--- src/rtl/stm_focus_pkg.sv ---
// stm_focus_pkg: focus entry layout shared by the focus STM writer and the
// focus STM engine that reads entries back, plus the writer state type.
package stm_focus_pkg;

  // Memory geometry
  localparam int unsigned Depth          = 8192;
  localparam int unsigned AddrWidth      = 13;
  localparam int unsigned CountWidth     = 14;

  // Host word and entry geometry
  localparam int unsigned WordWidth      = 16;
  localparam int unsigned WordsPerFocus  = 4;
  localparam int unsigned EntryWidth     = 64;

  // Field layout of one packed focus entry {w3,w2,w1,w0}
  localparam int unsigned CoordWidth     = 18;
  localparam int unsigned IntensityWidth = 8;
  localparam int unsigned ReservedWidth  = 2;
  localparam int unsigned FocusXLsb         = 0;
  localparam int unsigned FocusYLsb         = 18;
  localparam int unsigned FocusZLsb         = 36;
  localparam int unsigned FocusIntensityLsb = 54;
  localparam int unsigned FocusReservedLsb  = 62;

  typedef enum logic [1:0] {
    IDLE    = 2'd0,
    COLLECT = 2'd1,
    WRITE   = 2'd2
  } writer_state_t;

  // Assemble one entry from four host words, w0 in the least significant slot.
  function automatic logic [EntryWidth-1:0] pack_focus(
    input logic [WordWidth-1:0] w3,
    input logic [WordWidth-1:0] w2,
    input logic [WordWidth-1:0] w1,
    input logic [WordWidth-1:0] w0
  );
    return {w3, w2, w1, w0};
  endfunction

endpackage

--- src/rtl/stm_focus_check.sv ---
// stm_focus_check: combinational range check of one packed focus entry.
// Flags negative z and non-zero reserved bits. The module only exists when
// STM_FOCUS_WRITER_RANGE_CHECK_EN is defined, so the default build carries
// no unused module.
`ifdef STM_FOCUS_WRITER_RANGE_CHECK_EN
module stm_focus_check (
  input  logic       z_sign_i,
  input  logic [1:0] reserved_i,
  output logic       bad_o
);

  // An entry is rejected when z is negative or any reserved bit is set.
  always_comb begin
    bad_o = z_sign_i | (reserved_i != 2'b00);
  end

endmodule
`endif

--- src/rtl/stm_focus_writer.sv ---
// stm_focus_writer: packs groups of four 16-bit host words into 64-bit focus
// entries and writes them to the focus BRAM at a running, wrapping index.
// Optional feature macro: STM_FOCUS_WRITER_RANGE_CHECK_EN (drops entries with
// negative z or non-zero reserved bits and raises a sticky ERR).
module stm_focus_writer
  import stm_focus_pkg::*;
(
  input  logic                  clk_i,
  input  logic                  rst_i,
  input  logic                  start_i,
  input  logic [AddrWidth-1:0]  start_idx_i,
  input  logic [CountWidth-1:0] count_i,
  input  logic [WordWidth-1:0]  din_i,
  input  logic                  din_valid_i,
  output logic                  din_ready_o,
  output logic                  mem_we_o,
  output logic [AddrWidth-1:0]  mem_addr_o,
  output logic [EntryWidth-1:0] mem_din_o,
  output logic                  busy_o,
  output logic                  done_o,
  output logic                  err_o
);

  localparam int unsigned HeldWidth = WordWidth * (WordsPerFocus - 1);

  writer_state_t          state_q;
  logic [1:0]             wcnt_q;
  logic [HeldWidth-1:0]   words_q;   // w2..w0 of the entry being collected
  logic [AddrWidth-1:0]   idx_q;
  logic [CountWidth-1:0]  remain_q;
  logic                   ready_q;
  logic                   we_q;
  logic [AddrWidth-1:0]   addr_q;
  logic [EntryWidth-1:0]  mem_din_q;
  logic                   busy_q;
  logic                   done_q;

  logic                   xfer;
  logic [EntryWidth-1:0]  entry_d;
  logic [AddrWidth-1:0]   idx_d;
  logic                   bad_entry;

  // Transfer qualifier, the entry completed by the current word, next index.
  always_comb begin
    xfer    = din_valid_i & ready_q;
    entry_d = pack_focus(din_i, words_q[3*WordWidth-1:2*WordWidth],
                         words_q[2*WordWidth-1:WordWidth], words_q[WordWidth-1:0]);
    if (idx_q == AddrWidth'(Depth - 1)) begin
      idx_d = {AddrWidth{1'b0}};
    end else begin
      idx_d = idx_q + 13'd1;
    end
  end

`ifdef STM_FOCUS_WRITER_RANGE_CHECK_EN
  logic err_q;

  stm_focus_check u_check (
    .z_sign_i   (entry_d[FocusZLsb + CoordWidth - 1]),
    .reserved_i (entry_d[FocusReservedLsb +: ReservedWidth]),
    .bad_o      (bad_entry)
  );

  assign err_o = err_q;
`else
  assign bad_entry = 1'b0;
  assign err_o     = 1'b0;
`endif

  // Burst FSM: accepts START, collects four words, issues one write per entry.
  always_ff @(posedge clk_i) begin
    if (rst_i) begin
      state_q   <= IDLE;
      wcnt_q    <= 2'd0;
      words_q   <= {HeldWidth{1'b0}};
      idx_q     <= {AddrWidth{1'b0}};
      remain_q  <= {CountWidth{1'b0}};
      ready_q   <= 1'b0;
      we_q      <= 1'b0;
      addr_q    <= {AddrWidth{1'b0}};
      mem_din_q <= {EntryWidth{1'b0}};
      busy_q    <= 1'b0;
      done_q    <= 1'b0;
`ifdef STM_FOCUS_WRITER_RANGE_CHECK_EN
      err_q     <= 1'b0;
`endif
    end else begin
      we_q   <= 1'b0;
      done_q <= 1'b0;
      case (state_q)
        IDLE: begin
          if (start_i) begin
`ifdef STM_FOCUS_WRITER_RANGE_CHECK_EN
            err_q <= 1'b0;
`endif
            if (count_i != 14'd0) begin
              state_q  <= COLLECT;
              idx_q    <= start_idx_i;
              remain_q <= count_i;
              wcnt_q   <= 2'd0;
              ready_q  <= 1'b1;
              busy_q   <= 1'b1;
            end else begin
              // Empty burst completes immediately without touching memory.
              done_q <= 1'b1;
            end
          end
        end
        COLLECT: begin
          if (xfer) begin
            wcnt_q <= wcnt_q + 2'd1;
            if (wcnt_q == 2'd3) begin
              state_q   <= WRITE;
              ready_q   <= 1'b0;
              addr_q    <= idx_q;
              mem_din_q <= entry_d;
              we_q      <= ~bad_entry;
`ifdef STM_FOCUS_WRITER_RANGE_CHECK_EN
              if (bad_entry) begin
                err_q <= 1'b1;
              end
`endif
            end else begin
              // Shift from the top so w0 ends up in the lowest slot.
              words_q <= {din_i, words_q[HeldWidth-1:WordWidth]};
            end
          end
        end
        WRITE: begin
          idx_q    <= idx_d;
          remain_q <= remain_q - 14'd1;
          if (remain_q == 14'd1) begin
            state_q <= IDLE;
            busy_q  <= 1'b0;
            done_q  <= 1'b1;
          end else begin
            state_q <= COLLECT;
            ready_q <= 1'b1;
          end
        end
        default: begin
          state_q <= IDLE;
          ready_q <= 1'b0;
          busy_q  <= 1'b0;
        end
      endcase
    end
  end

  assign din_ready_o = ready_q;
  assign mem_we_o    = we_q;
  assign mem_addr_o  = addr_q;
  assign mem_din_o   = mem_din_q;
  assign busy_o      = busy_q;
  assign done_o      = done_q;

endmodule

--- config.mk ---
export PLATFORM = ihp-sg13g2
export DESIGN_NAME = stm_focus_writer
export DESIGN_NICKNAME = d
export VERILOG_FILES = /design/src/rtl/stm_focus_pkg.sv /design/src/rtl/stm_focus_check.sv /design/src/rtl/stm_focus_writer.sv
export SDC_FILE = /design/constraint.sdc
export NUM_CORES = 1
export LEC_CHECK = 0
export ABC_CLOCK_PERIOD_IN_PS = 1400
export CAP_MARGIN = 40
export CELL_PAD_IN_SITES_DETAIL_PLACEMENT = 0
export CELL_PAD_IN_SITES_GLOBAL_PLACEMENT = 2
export CORE_MARGIN = 25
export CORE_UTILIZATION = 41
export CTS_CLUSTER_SIZE = 7
export DETAILED_ROUTE_END_ITERATION = 10
export DONT_BUFFER_PORTS = 1
export PLACE_DENSITY_LB_ADDON = 0.1
export SYNTH_ARGS = -nofsm -noshare
export SYNTH_HDL_FRONTEND = slang
export SYNTH_HIERARCHICAL = 1
export SYNTH_SLANG_ARGS = --single-unit
--- constraint.sdc ---
create_clock -name clk_i -period 1.4 [get_ports clk_i]
set_clock_uncertainty 0.05 [all_clocks]
set_input_delay 0.14 -clock clk_i [delete_from_list [all_inputs] [get_ports clk_i]]
set_output_delay 0.14 -clock clk_i [all_outputs]
set_load 0.01 [all_outputs]
==> results.toml, run 1 <==
[drt]
ant_nets = 0
vias = 6228
routed_wl_mm = 30.5
drc = 0
firstDrtPassIters = 4
wl_per_cell_um = 28.0
viasPerCell = 5.71
drt-initial-drc-count = 280

[sta]
holdWs_ns = -0.214
final_hold_viol_count = 147
max_freq_mhz = 747
tightest_slew_ns = 0.313
fin_ws_ns = 0.0609
finalCriticalPeriod_ns = 1.34
finalSetupViolCount = 0
drv_slew = 0
grt_setup_unrepaired = "true"
drv_fanout = 1
min_period_over_period = 0.957
slew_headroom = 0.875

[critical_path]
cp-start-kind = "register"
critical-path-max-stage-delay_ns = 0.22
crit_path_end_kind = "register"
critPathTopFamily = "simple AND/OR/NAND/NOR gates"
required_ns = 1.59
crit_top_cell = "buf_4"
crit_arrival_ns = 1.53
cp_num_buf_inv = 3
r2r_start = "wcnt_q[0]"
ff2ff_setup_slack_ns = 0.06
crit_chain = "and3_1, nand3_1, nand2b_2, buf_4, buf_4, buf_2, nand2_1, a21oi_1"
rr_endpoint = "mem_din_o[59]"
crit_fanout = 8
crit_type = "register to register"
cp_slowest_cell = "dfrbpq_1"
reg2reg_depth = 8

[floorplan]
coreArea_um2 = 32100
rows = 47
die_area_um2 = 53700
io_pins = 129
dieHeight_um = 232
start_util = 0.421
die_w_um = 232
nWellTaps = 0

[place]
dp_hpwl_mm = 23.1
pre_cts_ws_ns = -0.0344
io_buffers = 0
gp_congestion = 0.519
dp.cells = 992

[cts]
h-tree-depth = 5
cts_tree = "built"
clockBufferDepth = 3
cts_root_buf = "buf_8"
numClockSinks = 160
clk_pin_slew_ns = 0.03
clock_latency_ns = 0.37
cts_buffers = 49

[global_routing]
use_metal2 = 0.186
grt_pass1_vias = 6504
grtUsagemetal3 = 0.117
grt_max_degree = 155
grt-busiest-layer = "Metal2"
grt_first_pass_wirelength_mm = 46.0
gr-total-overflow = 0
antenna_found_initial = 0
grt_usage = 0.0745
use_metal4 = 0.00208

[run]
maxCapViolCount = 0

[power_and_ir_drop]
vdd_drop_max_v = 0.0128
p_total_uw = 11600
p_per_area_nw_per_um2 = 678
p_leak_uw = 1.03

[final_layout]
n_antenna_cell = 0
final_cells = 1091
drive_above_1_share = 0.0944
layout_commonest_cell = "nand2_1"
synthToLayoutAreaGrowth_pct = 26.5
layout_common_cells = "nand2_1 (263), tiehi (160), dfrbpq_1 (158)"
nNetsFinal = 1140

[synth]
ys_types = 33
yosys_warnings = 3
synth.top_cell.area_share = 0.578
syn_area_per_cell_um2 = 16.4
synthTopCellsByArea = "dfrbpq_1 (58%), nand2_1 (14%), a21oi_1 (10%)"
yosys_register_bits = 160
syn_inst = 825
netlist_area_um2 = 13500
yosys.area.top_type = "dfrbpq_1"
yosysSeqAreaShare = 0.578

[hold_path]
hold_class = "input port to register"
hp-start = "rst_i"
min_path_cells = 1
hold_end = "mem_addr_o[5]"

[status]
status = "complete, but fails checks"
violations = "hold timing, fanout limit"
-- timing repair --
action | in CTS | in global routing
pin swaps | 2 | 5
hold endpoints to repair | 159 | 147
setup buffers | 0 | 7
resized for setup | 1 | 22
hold buffers | 34 | 10
endpoints found under the setup margin | 9 | 107
-- cell families after synthesis --
family                    after synthesis  share of synthesized area
and+or+nand+nor                       385                      0.231
other                                   2                    0.00107
AOI/OAI and AO/OA                     198                      0.138
DFF                                   160                      0.578
buffers and inverters                  79                     0.0503
xor gates and xnor gates                1                    0.00107
-- synth_stat cells (all sizes together) --
master,number
nand2,264
dfrbpq,160
a21oi,151
buf,68
nor3,29
o21ai,28
nor2,23
nor4,17
inv,11
nand3,11
nand2b,10
nor2b,10
a221oi,8
a22oi,6
a21o,5
and3,5
nand4,5
and2,4
and4,2
nand3b,2
or3,2
or2,1
tiehi,1
tielo,1
xor2,1
-- power by group --
part	switching [uW]	internal, uW
Sequential	43.7	6280
Clock	1530	3390
Combinational	213	162
Total	1790	9830
-- metal layers --
layer	wire, um	vias to the layer above
Metal2	16600	2842
Metal3	13300	91
Metal4	571	0
Metal5	0	-
Metal1	-	3295
-- flip-flops by register name, summed over array words and instances (netlist names), 2 cells and up --
name        flops
mem_din_o      64
wcnt_q          2
mem_addr_o     13
state_q         2
words_q        48
remain_q       14
idx_q          13
-- through the flow --
step / cell area [um2] / util / TNS [ns]
3_3_place_gp: 14800 / 0.461 / -0.0952
6_report: 17100 / 0.533 / 0
4_1_cts: 16900 / 0.525 / 0
2_1_floorplan: 14700 / - / 0
5_1_grt: 17100 / 0.533 / -1.05
3_5_place_dp: 14800 / 0.461 / -0.161
-- worst max-delay path by stage --
stage                          to  cells past startpoint         from  slack [ns]
floorplan               idx_q[10]                      7   state_q[1]        0.16
global placement         idx_q[9]                      6   state_q[1]       -0.04
detailed placement       idx_q[6]                      5  count_i[10]       -0.03
CTS                      idx_q[9]                      6   state_q[1]       0.002
global route        mem_din_o[50]                      7    wcnt_q[0]       -0.07
finish              mem_din_o[59]                      8    wcnt_q[0]        0.06
-- worst reg2reg max path, stage by stage (launching register included) --
cell and delay, ns:
dfrbpq_1 0.22, and3_1 0.18, nand3_1 0.15, nand2b_2 0.16
buf_4 0.11, buf_4 0.10, buf_2 0.11, nand2_1 0.05
a21oi_1 0.07
-- cell type report --
type | count | area, um2
Sequential cell | 160 | 7840
Inverter | 11 | 59.9
Fill cell | 1804 | 15000
Clock buffer | 49 | 1500
Timing Repair Buffer | 126 | 1520
Tie cell | 161 | 1170
Multi-Input combinational cell | 584 | 5050
Note: power is estimated with default switching activity, not from simulation.
==> run 2: changes to the inputs <==
Settings changed: HOLD_SLACK_MARGIN set to 0.06, SETUP_SLACK_MARGIN set to 0.02.
==> run 2 against run 1 <==
The run still ends with hold timing, fanout limit unresolved. Largest cell class unchanged. Sequential power barely moved. Worst hold slack barely moved. Sequential share of layout area decreased by 0.35 points.
==> results.toml, run 2 (synthesis gave the netlist of run 1 again) <==
[critical_path]
crit_chain = "nor4_2, and4_2, nor2_2, buf_2, a221oi_1"
required_ns = 1.57
crit_type = "register to register"
cp-start-kind = "register"
cp_slowest_cell = "and4_2"
crit_path_end_kind = "register"
crit_arrival_ns = 1.48
crit_fanout = 8
critical-path-max-stage-delay_ns = 0.27

[sta]
min_period_over_period = 0.931
finalCriticalPeriod_ns = 1.30
slew_headroom = 0.884
drv_fanout = 1
tns_ns = 0
final_hold_viol_count = 146
holdWs_ns = -0.214
tightest_slew_ns = 0.291
max_freq_mhz = 767
drv_slew = 0
finalSetupViolCount = 0

[place]
dp.cells = 992
placed_area_um2 = 14800
dp_hpwl_mm = 23.1
gp_congestion = 0.519
io_buffers = 0

[final_layout]
final_cells = 1099
layout_commonest_cell = "nand2_1"
layout_common_cells = "nand2_1 (263), tiehi (160), dfrbpq_1 (157)"
drive_above_1_share = 0.0983
nNetsFinal = 1148
synthToLayoutAreaGrowth_pct = 27.5
nFillCells = 1796
largest_reg_flops = 64
n_antenna_cell = 0
final_area_um2 = 17300

[power_and_ir_drop]
pwr-share-clk = 0.423
internal_power_uw = 9830
p_per_area_nw_per_um2 = 673
p_leak_uw = 1.02
vdd_drop_max_v = 0.0143
p_comb_frac = 0.033
switching_share = 0.154
seqPwrFrac = 0.544
p_sw_uw = 1790

[drt]
drt-initial-drc-count = 298
metal2_length_mm = 16.8
firstDrtPassIters = 4
wl_metal4_um = 513
ant_nets = 0
vias = 6253
viasPerCell = 5.69
wl_metal3_mm = 13.3
routed_wl_mm = 30.7
drc = 0
wl_per_cell_um = 27.9

[floorplan]
nWellTaps = 0
die_w_um = 232
coreArea_um2 = 32100
dieHeight_um = 232
io_pins = 129
start_util = 0.421
rows = 47
die_area_um2 = 53700

[global_routing]
gr-total-overflow = 0
antenna_found_initial = 0
grt_usage = 0.0746
grt_first_pass_wirelength_mm = 46.1
grt_max_degree = 155
grt_pass1_vias = 6528

[cts]
h-tree-depth = 5
numClockSinks = 160
cts_buffers = 49
cts_tree = "built"
clockBufferDepth = 3
cts_root_buf = "buf_8"
clock_latency_ns = 0.37
clk_pin_slew_ns = 0.03

[status]
violations = "hold timing, fanout limit"
status = "complete, but fails checks"

[hold_path]
hold_class = "input port to register"

[run]
maxCapViolCount = 0
run 2: cell count changes in the layout (fill, tap and decap cells not counted):
cell / before / now
dfrbpq_1: 158 / 157
buf_4: 5 / 7
buf_8: 41 / 42
dlygate4sd3_1: 44 / 49
and4_2: 1 / 2
and4_1: 1 / 0
dfrbpq_2: 2 / 3
run 2: path summary, 6_finish.rpt:
| path | start | end | slack, ns | cells after the start |
|---|---|---|---|---|
| max reg2reg | state_q[0] | idx_q[1] | 0.1 | 5 |
| min | rst_i | mem_addr_o[5] | -0.21 | 1 |
| max | state_q[0] | idx_q[1] | 0.1 | 5 |
| min reg2reg | words_q[2] | mem_din_o[2] | 0.24 | 2 |
run 2: power groups by stage:
| stage | logic [uW] | clock network, uW | registers (uW) |
|---|---|---|---|
| final | 385 | 4920 | 6320 |
| after global routing | 428 | 5190 | 6330 |
| after CTS | 345 | 4980 | 6320 |
| after detailed placement | 271 | 0 | 6370 |
| after global placement | 268 | 0 | 6370 |
| after floorplan | 256 | 0 | 6360 |
run 2: through the flow:
step	setup WS (ns)	utilization	hold slack (ns)	total power, uW
3_5_place_dp	-0.0344	0.461	0.203	6640
5_1_grt	-0.00599	0.538	-0.162	11900
4_1_cts	0.0246	0.527	-0.169	11600
6_report	0.0968	0.538	-0.214	11600
2_1_floorplan	0.159	-	0.196	6610
3_3_place_gp	-0.0431	0.461	0.199	6640
run 2: cell type report:
| cell class | count | area, um2 | share of cell area |
|---|---|---|---|
| clock buffer | 49 | 1500 | 0.0870 |
| inverter | 11 | 59.9 | 0.00346 |
| multi-input combinational | 584 | 5050 | 0.292 |
| sequential | 160 | 7840 | 0.454 |
| tie | 161 | 1170 | 0.0676 |
| timing repair buffer | 134 | 1650 | 0.0956 |
run 2: repair_timing:
| action | 4_1_cts | 5_1_grt |
|---|---|---|
| gates resized for setup | 3 | 24 |
| pin swaps | 2 | 3 |
| endpoints found under the hold margin | 160 | 149 |
| hold buffers | 39 | 10 |
| setup endpoints to repair | 12 | 118 |
| setup buffers | 0 | 9 |
run 2: layer usage:
layer | track usage | up-vias | share of wire
Metal5 | 0 | - | 0.0016
Metal3 | 0.117 | 101 | 0.43
Metal4 | 0.00208 | 6 | 0.017
Metal1 | - | 3310 | -
Metal2 | 0.186 | 2836 | 0.55
run 2: worst max-delay path, delay by kind of cell (launching register included):
kind            cells  cell delay [ns]
simple gates        3             0.57
buf+inv             1             0.15
compound gates      1             0.15
flops               1             0.23
==> run 3: changes to the inputs <==
Settings changed: CORE_UTILIZATION 41 to 35.
==> run 3 against run 2 <==
Maximum frequency rose by 0.16%. Largest cell class unchanged. Critical path depth rose by 1. Sequential power barely moved. Count of clock-buffer cells in the layout did not move. Register-to-register slack barely moved. Non-clock buffer count fell by 4. Wire length rose by 2.6%. Power barely moved. Sequential share of layout area rose by 0.39 points. Sequential cell count did not move. Die area rose by 13%. First-iteration DRC count fell by 8.4%. The run still ends with hold timing, fanout limit unresolved.
==> results.toml, run 3 (synthesis gave the netlist of run 1 again) <==
[sta]
grt_setup_unrepaired = "false"
drv_fanout = 1
slew_headroom = 0.873
finalSetupViolCount = 0
holdWs_ns = -0.185
drv_slew = 0
max_freq_mhz = 769
tns_ns = 0
final_hold_viol_count = 145
finalCriticalPeriod_ns = 1.30
min_period_over_period = 0.929
tightest_slew_ns = 0.319

[power_and_ir_drop]
p_comb_frac = 0.033
vdd_drop_max_v = 0.0216
switching_share = 0.154
p_per_area_nw_per_um2 = 679
p_leak_uw = 1.38
internal_power_uw = 9830
p_sw_uw = 1790
pwr-share-clk = 0.423
seqPwrFrac = 0.544

[cts]
cts_buffers = 49
cts_root_buf = "buf_8"
clockBufferDepth = 3
clk_pin_slew_ns = 0.03
numClockSinks = 160
cts_tree = "built"
h-tree-depth = 5
clock_latency_ns = 0.37

[critical_path]
reg2reg_depth = 6
rr_endpoint = "remain_q[9]"
crit_fanout = 5
crit_type = "register to register"
crit_arrival_ns = 1.50
startpoint = "state_q[1]"
r2r_start = "state_q[1]"
crit_path_end_kind = "register"
required_ns = 1.60
cp-start-kind = "register"
ff2ff_setup_slack_ns = 0.1
endpoint = "remain_q[9]"

[drt]
metal2_length_mm = 16.8
vias = 6161
drc = 0
firstDrtPassIters = 4
ant_nets = 0
viasPerCell = 5.63
drt-initial-drc-count = 273
routed_wl_mm = 31.5
wl_metal4_um = 415
wl_metal3_mm = 14.3
wl_per_cell_um = 28.7

[global_routing]
grt_max_degree = 155
grt_usage = 0.0691
antenna_found_initial = 0
gr-total-overflow = 0
grt_pass1_vias = 6623
grt_first_pass_wirelength_mm = 48.1

[floorplan]
coreArea_um2 = 37800
nWellTaps = 0
io_pins = 129
die_area_um2 = 60900
dieHeight_um = 247
die_w_um = 247
start_util = 0.358
rows = 51

[run]
maxCapViolCount = 0

[status]
status = "complete, but fails checks"
violations = "hold timing, fanout limit"

[place]
placed_area_um2 = 14900
dp_hpwl_mm = 24.0
gp_congestion = 0.513
io_buffers = 0
dp.cells = 1000

[final_layout]
final_core_util = 0.452
drive_above_1_share = 0.0904
layout_commonest_cell = "nand2_1"
largest_reg_flops = 64
final_cells = 1095
synthToLayoutAreaGrowth_pct = 26.4
nNetsFinal = 1144
final_area_um2 = 17100
n_antenna_cell = 0
layout_common_cells = "nand2_1 (263), dfrbpq_1 (160), tiehi (160)"

[hold_path]
hold_class = "input port to register"
run 3: cell count changes in the layout (fill, tap and decap cells not counted), sizes merged:
cell and change:
dlygate4sd3 -7, buf +3
run 3: what timing repair did:
item,4_1_cts,5_1_grt
setup buffers,0,4
gates resized for setup,2,18
hold buffers,35,7
hold endpoints to repair,159,149
pin swaps,0,5
endpoints found under the setup margin,4,68
run 3: power groups by stage:
stage,combinational (uW),sequential (uW),clock [uW]
6_report,379,6320,4920
4_1_cts,355,6320,5000
3_5_place_dp,285,6370,0
5_1_grt,427,6320,5210
2_1_floorplan,256,6360,0
3_3_place_gp,284,6370,0
run 3: worst min path at each step:
stage | start | end | slack [ns] | depth (start not counted)
2_1_floorplan | din_i[0] | mem_din_o[48] | 0.20 | 2
3_3_place_gp | din_i[0] | mem_din_o[48] | 0.20 | 2
3_5_place_dp | din_i[10] | mem_din_o[58] | 0.20 | 2
4_1_cts | rst_i | mem_addr_o[9] | -0.18 | 1
5_1_grt | rst_i | mem_addr_o[5] | -0.16 | 1
6_report | rst_i | idx_q[9] | -0.19 | 1
run 3: critical path, cell delays in order, from the launching register on:
cell	delay, ns
dfrbpq_1	0.21
nor4_2	0.21
nand4_1	0.18
and3_2	0.18
buf_1	0.11
a21oi_1	0.12
a21o_1	0.13
run 3: through the flow:
| step | setup slack [ns] | total power [uW] |
|---|---|---|
| 2_1_floorplan | 0.159 | 6610 |
| 3_3_place_gp | 0.0398 | 6650 |
| 3_5_place_dp | 0.00941 | 6660 |
| 4_1_cts | 0.0203 | 11700 |
| 5_1_grt | 0.0191 | 12000 |
| 6_report | 0.0988 | 11600 |
run 3: layout make-up:
class	instances	area, um2
Multi-Input combinational cell	584	5020
Clock buffer	49	1500
Sequential cell	160	7840
Fill cell	2296	20700
Tie cell	161	1170
Inverter	11	59.9
Timing Repair Buffer	130	1530
run 3: per-layer routing:
layer   vias to the layer above  part of all wire  GRT usage
Metal1                     3291                 -          -
Metal2                     2800              0.53      0.170
Metal3                       68              0.45      0.113
Metal4                        2             0.013          0
Metal5                        -           0.00019          0
